--- src/rtl/cache_controller.sv ---
// Per-request cache controller FSM: decodes hits into set control words and sequences
// dirty-victim write-back followed by word-by-word refill on a miss.
module cache_controller #(
    parameter int TAG_WIDTH    = 26,
    parameter int SET_WIDTH    = 2,
    parameter int OFFSET_WIDTH = 4
) (
    input  logic                 clk_i,
    input  logic                 rst_i,
    input  logic                 read_i,
    input  logic                 write_i,
    input  logic [31:0]          addr_i,
    input  logic                 hit_i,
    input  logic                 dirty_i,
    input  logic [TAG_WIDTH-1:0] tag_i,
    input  logic                 mem_ready_i,
    output logic [4:0]           control_o,
    output logic [31:0]          mem_addr_o,
    output logic                 mem_read_o,
    output logic                 mem_write_o,
    output logic                 ready_o
);

    localparam int CNT_WIDTH = OFFSET_WIDTH - 2;
    localparam logic [CNT_WIDTH-1:0] LAST_WORD = '1;

    // control_o = {write_en, set_valid, set_dirty, strategy_en, offset_sel}
    localparam logic [4:0] CTRL_IDLE      = 5'b00000;
    localparam logic [4:0] CTRL_READ_HIT  = 5'b00011;
    localparam logic [4:0] CTRL_WRITE_HIT = 5'b11111;
    localparam logic [4:0] CTRL_MISS      = 5'b00010;
    localparam logic [4:0] CTRL_FILL_WAIT = 5'b01000;
    localparam logic [4:0] CTRL_FILL_WORD = 5'b11000;

    typedef enum logic [1:0] {
        COMPARE    = 2'd0,
        WRITE_BACK = 2'd1,
        ALLOCATE   = 2'd2
    } state_e;

    state_e                 state_q, state_d;
    logic [CNT_WIDTH-1:0]   cnt_q, cnt_d;
    logic                   request;
    logic                   unused_offset;

    assign request       = read_i | write_i;
    assign unused_offset = ^addr_i[OFFSET_WIDTH-1:0];

    // NOTE: non-blocking assignments in clocked blocks so every flop samples pre-edge values.
    always_ff @(posedge clk_i or posedge rst_i) begin
        if (rst_i) begin
            state_q <= COMPARE;
            cnt_q   <= '0;
        end else begin
            state_q <= state_d;
            cnt_q   <= cnt_d;
        end
    end

    // NOTE: every output and next-state value gets a default first so no latch is inferred.
    always_comb begin
        state_d     = state_q;
        cnt_d       = cnt_q;
        control_o   = CTRL_IDLE;
        mem_addr_o  = '0;
        mem_read_o  = 1'b0;
        mem_write_o = 1'b0;
        ready_o     = 1'b1;

        case (state_q)
            COMPARE: begin
                if (request) begin
                    if (hit_i) begin
                        control_o = write_i ? CTRL_WRITE_HIT : CTRL_READ_HIT;
                    end else begin
                        // strategy_en during the miss cycle lets the set latch its victim way.
                        control_o = CTRL_MISS;
                        ready_o   = 1'b0;
                        cnt_d     = '0;
                        state_d   = dirty_i ? WRITE_BACK : ALLOCATE;
                    end
                end
            end

            WRITE_BACK: begin
                ready_o     = 1'b0;
                mem_write_o = 1'b1;
                mem_addr_o  = {tag_i, addr_i[OFFSET_WIDTH+SET_WIDTH-1:OFFSET_WIDTH], cnt_q, 2'b00};
                if (mem_ready_i) begin
                    if (cnt_q == LAST_WORD) begin
                        cnt_d   = '0;
                        state_d = ALLOCATE;
                    end else begin
                        cnt_d = cnt_q + CNT_WIDTH'(1);
                    end
                end
            end

            ALLOCATE: begin
                ready_o    = 1'b0;
                mem_read_o = 1'b1;
                mem_addr_o = {addr_i[31:OFFSET_WIDTH], cnt_q, 2'b00};
                control_o  = mem_ready_i ? CTRL_FILL_WORD : CTRL_FILL_WAIT;
                if (mem_ready_i) begin
                    if (cnt_q == LAST_WORD) begin
                        cnt_d   = '0;
                        state_d = COMPARE;
                    end else begin
                        cnt_d = cnt_q + CNT_WIDTH'(1);
                    end
                end
            end

            default: begin
                state_d = COMPARE;
                cnt_d   = '0;
            end
        endcase
    end

endmodule

--- config.mk ---
export PLATFORM = asap7
export DESIGN_NAME = cache_controller
export DESIGN_NICKNAME = d
export VERILOG_FILES = /design/src/rtl/cache_controller.sv
export SDC_FILE = /design/constraint.sdc
export NUM_CORES = 1
export LEC_CHECK = 0
export BUFFER_PORTS_ARGS = -buffer_cell BUFx2_ASAP7_75t_R
export CORE_AREA = 1 1 7.4 5.8
export CORNER = BC
export CTS_CLUSTER_SIZE = 30
export DETAILED_ROUTE_END_ITERATION = 12
export DIE_AREA = 0 0 8.4 6.8
export GPL_ROUTABILITY_DRIVEN = 0
export PLACE_DENSITY_LB_ADDON = 0.3
export SYNTH_ARGS = -nofsm -noshare
export SYNTH_HDL_FRONTEND = slang
export SYNTH_SLANG_ARGS = --single-unit
--- constraint.sdc ---
# times in ps, capacitances in fF
create_clock -name clk_i -period 440 [get_ports clk_i]
set_input_delay 88 -clock clk_i [delete_from_list [all_inputs] [get_ports clk_i]]
set_output_delay 88 -clock clk_i [all_outputs]
set_load 0.5 [all_outputs]
**Word-level counts from Yosys, hierarchy flattened**

Cells that the tools add are included.

- Bits in registers: 4

- Muxes and demuxes: 24
- $add $sub $neg: 1
- Reductions and logical operators: 4
- Equal/unequal tests: 10
- Bitwise operators: 1

Operators with widths:

| kind | number |
|---|---|
| $pmux 32 s2 | 1 |
| $mux 2 | 11 |
| $mux 5 | 4 |
| $ne 2x2->1 const B | 6 |
| $pmux 5 s2 | 1 |
| $pmux 2 s3 | 1 |
| $reduce_and 6->1 | 1 |
| $eq 2x2->1 const B | 2 |
| $mux 1 | 4 |
| $pmux 2 s2 | 1 |
| $reduce_and 3->1 | 1 |
| $add 2x1->2 const B | 1 |
| $eq 2x1->1 const B | 1 |
| $logic_not 2->1 | 1 |
| $ne 2x1->1 const B | 1 |
| $pmux 1 s2 | 1 |
| $reduce_or 2->1 | 1 |
| $or 1x1->1 | 1 |

**Depth between registers and ports, before layout**

Gate-level depths: netlist (run 1).

- Depth in word-level cells: 4
- Gate-level depth with buffers: 5

**Least setup slack after synthesis (run 1)**

Ideal clock, no wire load.

- Path type: input -> output
- Start point: input write_i
- End point: output ready_o
- Path slack: 222.2 ps
- Data required time: 352.0 ps
- Arrival: 129.8 ps
- Stages: 3
- Cell sequence: OR2x2 -> NAND2x1 -> AO21x1

- Cells in the longest elaborated chain, start to end: 3

RTL lines:

| item | line | RTL |
|---|---|---|
| start: declaration | 11 | `input logic write_i,` |
| $or 1x1->1 | 46 | `assign request = read_i \| write_i;` |
| $mux 1 | 72 | `if (request) begin` |
| $pmux 1 s2 | 70 | `case (state_q)` |
| end: declaration | 21 | `output logic ready_o` |

No other way between the ends.

**Final worst setup path (run 1)**

- Start point: register state_q[1]
- End point: output control_o[4]

- Cells in the longest elaborated chain, start to end: 2

RTL lines:

| item | line | RTL |
|---|---|---|
| start: declaration | 41 | `state_e state_q, state_d;` |
| start signal: assignment | 55 | `state_q <= state_d;` |
| $eq 2x2->1 or $logic_not 2->1 (tied branches) | 70 |  |
| $pmux 5 s2 * | 70 |  |
| end: declaration | 17 | `output logic [4:0] control_o,` |

Every way passes the cells marked *; elsewhere a longest branch is shown, timed or not.

==> results of run 1 <==
[cells in the mapped netlist, types with 2 or more instances]
cell          n  share of area [%]
INVx1         6                2.7
OR2x2         2                1.8
AO22x2       11                 17
NOR2x1        2                1.8
DFFASRHQNx1   4                 16
AND4x1        2                2.1
BUFx6f        3                4.5
AND2x2        6                5.4
OR3x1         2                1.8
AO21x1        2                1.8
AO22x1       15                 20
AND2x4        2                3.0
BUFx2         2                1.5
[flip-flops by register name, indices dropped and copies added, names as in the netlist]
signal	count
cnt_q	2
state_q	2
[power groups by stage]
stage	clock network [mW]	logic, mW	registers [mW]
6_report	0.0145	0.156	0.0301
5_1_grt	0.0155	0.164	0.0307
4_1_cts	0.0146	0.157	0.0302
3_5_place_dp	0	0.157	0.0303
3_3_place_gp	0	0.156	0.0299
2_1_floorplan	0	0.107	0.0292
[final cells by class]
cell class                      instances  area [um2]  share of cell area [%]
Tap cell                               34       0.991                    5.73
Clock buffer                            3       0.219                    1.26
Timing Repair Buffer                   98        7.14                    41.3
Sequential cell                         4        1.52                    8.76
Inverter                                7       0.321                    1.85
Tie cell                                6       0.262                    1.52
Multi-Input combinational cell         55        6.85                    39.6
[worst paths after layout]
path                            depth (start not counted)           end  slack (ps)
min in group asynchronous                               2      cnt_q[1]          65
worst min register to register                          1    state_q[0]          62
max in group asynchronous                               2    state_q[0]         365
worst max-delay path                                    4  control_o[4]         182
worst min-delay path                                    1    state_q[0]          62
worst max register to register                          2      cnt_q[1]         307
[stage by stage]
| step | utilization, % | hold slack, ps | power [mW] | cells | setup WS, ps |
|---|---|---|---|---|---|
| floorplan | - | 57.4 | 0.136 | 79 | 222 |
| global placement | 58.4 | 60.8 | 0.186 | 204 | 191 |
| detailed placement | 58.4 | 61.8 | 0.187 | 204 | 190 |
| CTS | 59.2 | 62.1 | 0.202 | 207 | 182 |
| global route | 59.2 | 63.5 | 0.210 | 207 | 178 |
| finish | 59.2 | 61.8 | 0.200 | 207 | 182 |
[critical path, stage by stage (launching register included)]
cell         delay [ps]
DFFASRHQNx1          59
AND2x2               30
AND3x4               24
AO21x2               18
BUFx2                13
[routing by layer]
layer	share of wire, %	track usage (%)	wire length (um)
M2	32	13.7	116
M3	34	12.2	122
M4	19	6.81	69
M5	14	4.66	49
M6	0	0	0
M7	0	0	0
[cell families after synthesis]
logic type | count (synthesis) | synth area share [%]
buffers and inverters | 14 | 12.9
AOI/OAI and AO/OA | 34 | 47.4
xor gates and xnor gates | 2 | 3.30
and+or+nand+nor | 19 | 19.8
DFF | 4 | 15.6
other | 2 | 0.901
==> results.cfg, run 1 <==
[timing]
worst_slew_pin_slew_ps = 50.1
period_minus_slack_ps = 258
tns_ps = 0
finalSetupViolCount = 0
fin_skew_ps = 1.44
fmax_ghz = 3.88
slew_headroom_pct = 84.4
fin_crit_sh_pct = 58.6
rsz0062_at_grt = false
hold_viol_final = 0
drv_slew = 0

[finish]
design_area_um2 = 17.3
mostFrequentLayoutCells = BUFx2, AO22x1, AO22x2, INVx1, AND2x2
area_delta_synth_final_pct = 78.2
final_common_cell = BUFx2
antenna_cells = 0
fillers = 162
drive_gt1_share_pct = 75.1
fin_nets = 240

[drt]
wl_per_cell_um = 1.72
routed_wl_um = 357
antenna_left = 0
num_vias = 1189
initialDrtViolationCount = 31
drc = 0
first_pass_iters = 3
vias_per_cell = 5.74

[critical_path]
crit_fanout = 7
r2r_start = state_q[1]
start_kind = register
path_class = reg -> out
crit_start = state_q[1]
critPathCaptureType = output port
crit_required_ps = 352
critPathArrivalTime_ps = 170

[floorplanning]
die_h_um = 6.80
start_util_pct = 33.2
row_count = 17
die_area_um2 = 57.1
coreArea_um2 = 29.2
num_io_pins = 105
die_w_um = 8.40

[power]
power.internal_mw = 0.128
ir_drop_v = 0.00190
power_frac_clock_pct = 7.2
power_frac_comb_pct = 77.8
switching_power_mw = 0.0727
switching_share_pct = 36.3
p_leak_nw = 9.11
power_density_nw_per_um2 = 11600
seq_power_share_pct = 15.0

[clock_tree]
htreeDepth = 1
cts_root_buffer = BUFx2
post-cts-setup-buffers = 0
cts_buffers = 3
path_clk_slew_ps = 6
cts.path.max_buffers = 2
cts_tree = done
insertion_delay_ps = 26
postCtsHoldBufs = 0
cts_sinks = 4
cts-resized-gates = 0

[global_route]
grt.total_usage_pct = 7.42
grt_remaining_overflow = 0
grt_pass1_vias = 1253
grt_pass1_wl_um = 526
grt_max_degree = 30

[synth]
ys_warn_count = 1
synth_flop_cell = DFFASRHQNx1
synth.distinct_cells = 29
netlist_area_um2 = 9.71
async_flop_share_pct = 100
yosys_register_bits = 4
avgSynthCellArea_um2 = 0.129
syn_inst = 75
yosysSeqAreaShare_pct = 15.6

[placed_design]
dp_hpwl_um = 312
place_area_um2 = 17.1
port_buffers = 98

[worst_hold_path]
hp-start = state_q[1]
hp-class = reg -> reg

[run_status]
status = finished clean

[run]
cap_violations = 0
Note: power is estimated with default switching activity, not from simulation.
==> run 2, diff against run 1 <==
CORE_AREA = 1 1 7.9 6.1   (was 1 1 7.4 5.8)
DIE_AREA = 0 0 8.9 7.1   (was 0 0 8.4 6.8)
clock period = 220 ps   (was 440 ps; I/O delays follow)
==> results.cfg, run 2 (synthesis gave the netlist of run 1 again) <==
[worst_hold_path]
hp-class = in -> async

[critical_path]
start_kind = register
crit_required_ps = 176
path_class = reg -> out
crit_fanout = 7
critPathCaptureType = output port
critPathArrivalTime_ps = 170

[drt]
wl_m4_um = 67
first_pass_iters = 3
vias_per_cell = 5.80
initialDrtViolationCount = 22
wl_m3_um = 142
routed_wl_um = 373
wl_m2_um = 120
num_vias = 1212
drc = 0
antenna_left = 0
wl_per_cell_um = 1.78

[placed_design]
place_area_um2 = 17.1
dp_cells = 206
port_buffers = 98
dp_worst_setup_slack_ps = 34.7
dp_hpwl_um = 323

[clock_tree]
cts_buffers = 3
insertion_delay_ps = 26
post-cts-setup-buffers = 0
cts_root_buffer = BUFx2
cts_tree = done
htreeDepth = 1
cts-resized-gates = 0
cts_sinks = 4
path_clk_slew_ps = 8
postCtsHoldBufs = 0
cts.path.max_buffers = 2

[floorplanning]
die_w_um = 8.90
coreArea_um2 = 33.3
row_count = 18
num_io_pins = 105
die_area_um2 = 63.2
die_h_um = 7.10
start_util_pct = 29.1

[finish]
fin_nets = 240
antenna_cells = 0
design_area_um2 = 17.4
mostFrequentLayoutCells = BUFx2, AO22x1, AO22x2, INVx1, AND2x2
layout.cells.non_filler = 209
drive_gt1_share_pct = 75.1
fin_util_pct = 52.1
final_common_cell = BUFx2
reg_top3 = cnt_q (2), state_q (2)
area_delta_synth_final_pct = 78.8

[timing]
rsz0062_at_grt = false
worst_slew_pin_slew_ps = 49.4
fmax_ghz = 4.67
finalSetupViolCount = 0
tns_ps = 0
drv_slew = 0
hold_ws_ps = 21.0
period_minus_slack_ps = 214
slew_headroom_pct = 84.6
hold_viol_final = 0
fin_crit_sh_pct = 97.3
layout_setup_ws_ps = 5.88
fin_skew_ps = 1.22

[global_route]
grt_pass1_wl_um = 580
grt_max_degree = 30
grt_pass1_vias = 1280
grt_remaining_overflow = 0
grt.total_usage_pct = 7.14

[run_status]
status = finished clean

[power]
p_leak_nw = 9.11
ir_drop_v = 0.00405
power_density_nw_per_um2 = 23100
p_total_mw = 0.402

[run]
cap_violations = 0
[run 2: cell counts in the layout (fill, tap and decap cells not counted)]
No cell type changed its count.
[run 2: path summary, 6_finish.rpt]
check | start | to | slack [ps] | cells after the start
min reg2reg | state_q[1] | state_q[0] | 62 | 1
max reg2reg | state_q[1] | cnt_q[1] | 86 | 2
max in group asynchronous | rst_i | state_q[1] | 189 | 2
min | rst_i | cnt_q[1] | 21 | 2
min in group clk_i | dirty_i | state_q[1] | 42 | 3
max | state_q[1] | control_o[4] | 6 | 4
[run 2: power by group]
group | total (mW) | switching [mW] | internal (mW)
clock | 0.0292 | 0.0113 | 0.0179
combinational | 0.312 | 0.117 | 0.195
sequential | 0.0602 | 0.0181 | 0.0421
[run 2: critical path, stage by stage (launching register included)]
cell and delay [ps]:
DFFASRHQNx1 58, AND2x2 31, AND3x4 24, AO21x2 18, BUFx2 13
[run 2: final cells by class]
cell class,instances,area (um2)
well taps,36,1.05
multi-input cells,55,6.85
inverters,7,0.321
tie cells,6,0.262
fillers,187,16.0
repair buffers,98,7.14
clock buffers,3,0.219
flip-flops and latches,4,1.52
[run 2: routing by layer]
| layer | part of all wire [%] | track usage [%] |
|---|---|---|
| M5 | 12 | 3.44 |
| M7 | 0 | 0 |
| M3 | 38 | 12.9 |
| M4 | 18 | 5.63 |
| M6 | 0 | 0 |
| M2 | 32 | 13.6 |
==> run 3, diff against run 2 <==
SETUP_SLACK_MARGIN = 30.0   (was not set)
==> results.cfg, run 3 (synthesis gave the netlist of run 1 again) <==
[drt]
initialDrtViolationCount = 23
wl_per_cell_um = 1.83
vias_per_cell = 5.69
num_vias = 1275
antenna_left = 0
routed_wl_um = 411
drc = 0
first_pass_iters = 2

[placed_design]
place_area_um2 = 17.1
dp_hpwl_um = 323
port_buffers = 98

[finish]
antenna_cells = 0
reg_top3 = cnt_q (2), state_q (2)
fin_nets = 255
area_delta_synth_final_pct = 99.7
drive_gt1_share_pct = 77.1
final_common_cell = BUFx2
design_area_um2 = 19.4
mostFrequentLayoutCells = BUFx2, BUFx3, AO22x1, AO22x2, INVx1

[global_route]
grt_remaining_overflow = 0
grt_pass1_vias = 1359
grt_pass1_wl_um = 629
grt_max_degree = 15
grt.total_usage_pct = 7.84

[floorplanning]
die_h_um = 7.10
row_count = 18
coreArea_um2 = 33.3
die_w_um = 8.90
num_io_pins = 105
start_util_pct = 29.1
die_area_um2 = 63.2

[clock_tree]
postCtsHoldBufs = 0
cts_buffers = 3
cts_sinks = 4
cts.path.max_buffers = 2
htreeDepth = 1
path_clk_slew_ps = 8
cts_tree = done
insertion_delay_ps = 26
cts_root_buffer = BUFx2

[power]
power_frac_comb_pct = 83.8
p_leak_nw = 11.5
power_frac_clock_pct = 5.8
ir_drop_v = 0.00418
switching_share_pct = 33.7
switching_power_mw = 0.171
seq_power_share_pct = 10.4
power_density_nw_per_um2 = 26200
power.internal_mw = 0.337

[critical_path]
r2r_start = state_q[0]
critPathArrivalTime_ps = 152
worst_r2r_endpoint = cnt_q[1]
crit_start = state_q[1]
start_kind = register
crit_required_ps = 176
crit_fanout = 6
r2r_cells = 6
path_class = reg -> out
r2r_setup_slack_ps = 69
critPathCaptureType = output port

[timing]
period_minus_slack_ps = 196
worst_slew_pin_slew_ps = 34.6
tns_ps = 0
finalSetupViolCount = 0
hold_viol_final = 0
drv_slew = 0
slew_headroom_pct = 89.2
fin_crit_sh_pct = 89.0
rsz0062_at_grt = true
fin_skew_ps = 1.42
fmax_ghz = 5.11

[run_status]
status = finished clean

[run]
cap_violations = 0

[worst_hold_path]
hp-class = in -> async
-- run 3: per-stage QoR --
stage	worst slack, ps	utilization [%]	hold slack [ps]	cells	total power [mW]
5_1_grt	18.9	58.2	21.5	224	0.530
2_1_floorplan	50.8	-	39.3	79	0.272
4_1_cts	23.9	56.6	20.9	220	0.479
6_report	24.2	58.2	20.9	224	0.508
3_5_place_dp	34.7	51.4	53.4	206	0.375
3_3_place_gp	34.8	51.4	53.4	206	0.373
-- run 3: worst max-delay path by stage --
stage / slack (ps) / endpoint / cells after the start
after floorplan: 51 / mem_addr_o[12] / 5
after global placement: 35 / control_o[4] / 4
after detailed placement: 35 / control_o[4] / 4
after CTS: 24 / mem_addr_o[3] / 5
after global routing: 19 / mem_addr_o[4] / 5
final: 24 / mem_addr_o[3] / 5
-- run 3: metal layers --
layer / routed length (um) / global-route usage [%] / up-vias
M1: - / - / 507
M2: 137 / 15.3 / 596
M6: 0 / 0 / 0
M7: 0 / 0 / -
M3: 161 / 14.4 / 120
M4: 67 / 5.56 / 52
M5: 44 / 3.58 / 0
-- run 3: repair_timing --
item                                    4_1_cts  5_1_grt
cloned                                        3        0
pin swaps                                     8        2
setup buffers                                 8        4
gates resized for setup                       8        8
hold endpoints to repair                      0        0
endpoints found under the setup margin       34       35
-- run 3: final cells by class --
cell class / instances / area [um2]
Clock buffer: 3 / 0.219
Fill cell: 191 / 13.9
Inverter: 7 / 0.321
Multi-Input combinational cell: 58 / 7.46
Sequential cell: 4 / 1.52
Tap cell: 36 / 1.05
Tie cell: 6 / 0.262
Timing Repair Buffer: 110 / 8.56
-- run 3: critical path, stage by stage, from the launching register on --
cell         delay (ps)
DFFASRHQNx1          41
BUFx6f               18
BUFx6f               13
XOR2x2               27
AND2x2               16
BUFx3                11
-- run 3: power groups by stage --
stage | sequential [mW] | combinational (mW) | clock [mW]
3_5_place_dp | 0.0602 | 0.315 | 0
4_1_cts | 0.0527 | 0.397 | 0.0295
6_report | 0.0529 | 0.426 | 0.0295
5_1_grt | 0.0536 | 0.445 | 0.0314
2_1_floorplan | 0.0584 | 0.213 | 0
3_3_place_gp | 0.0598 | 0.313 | 0
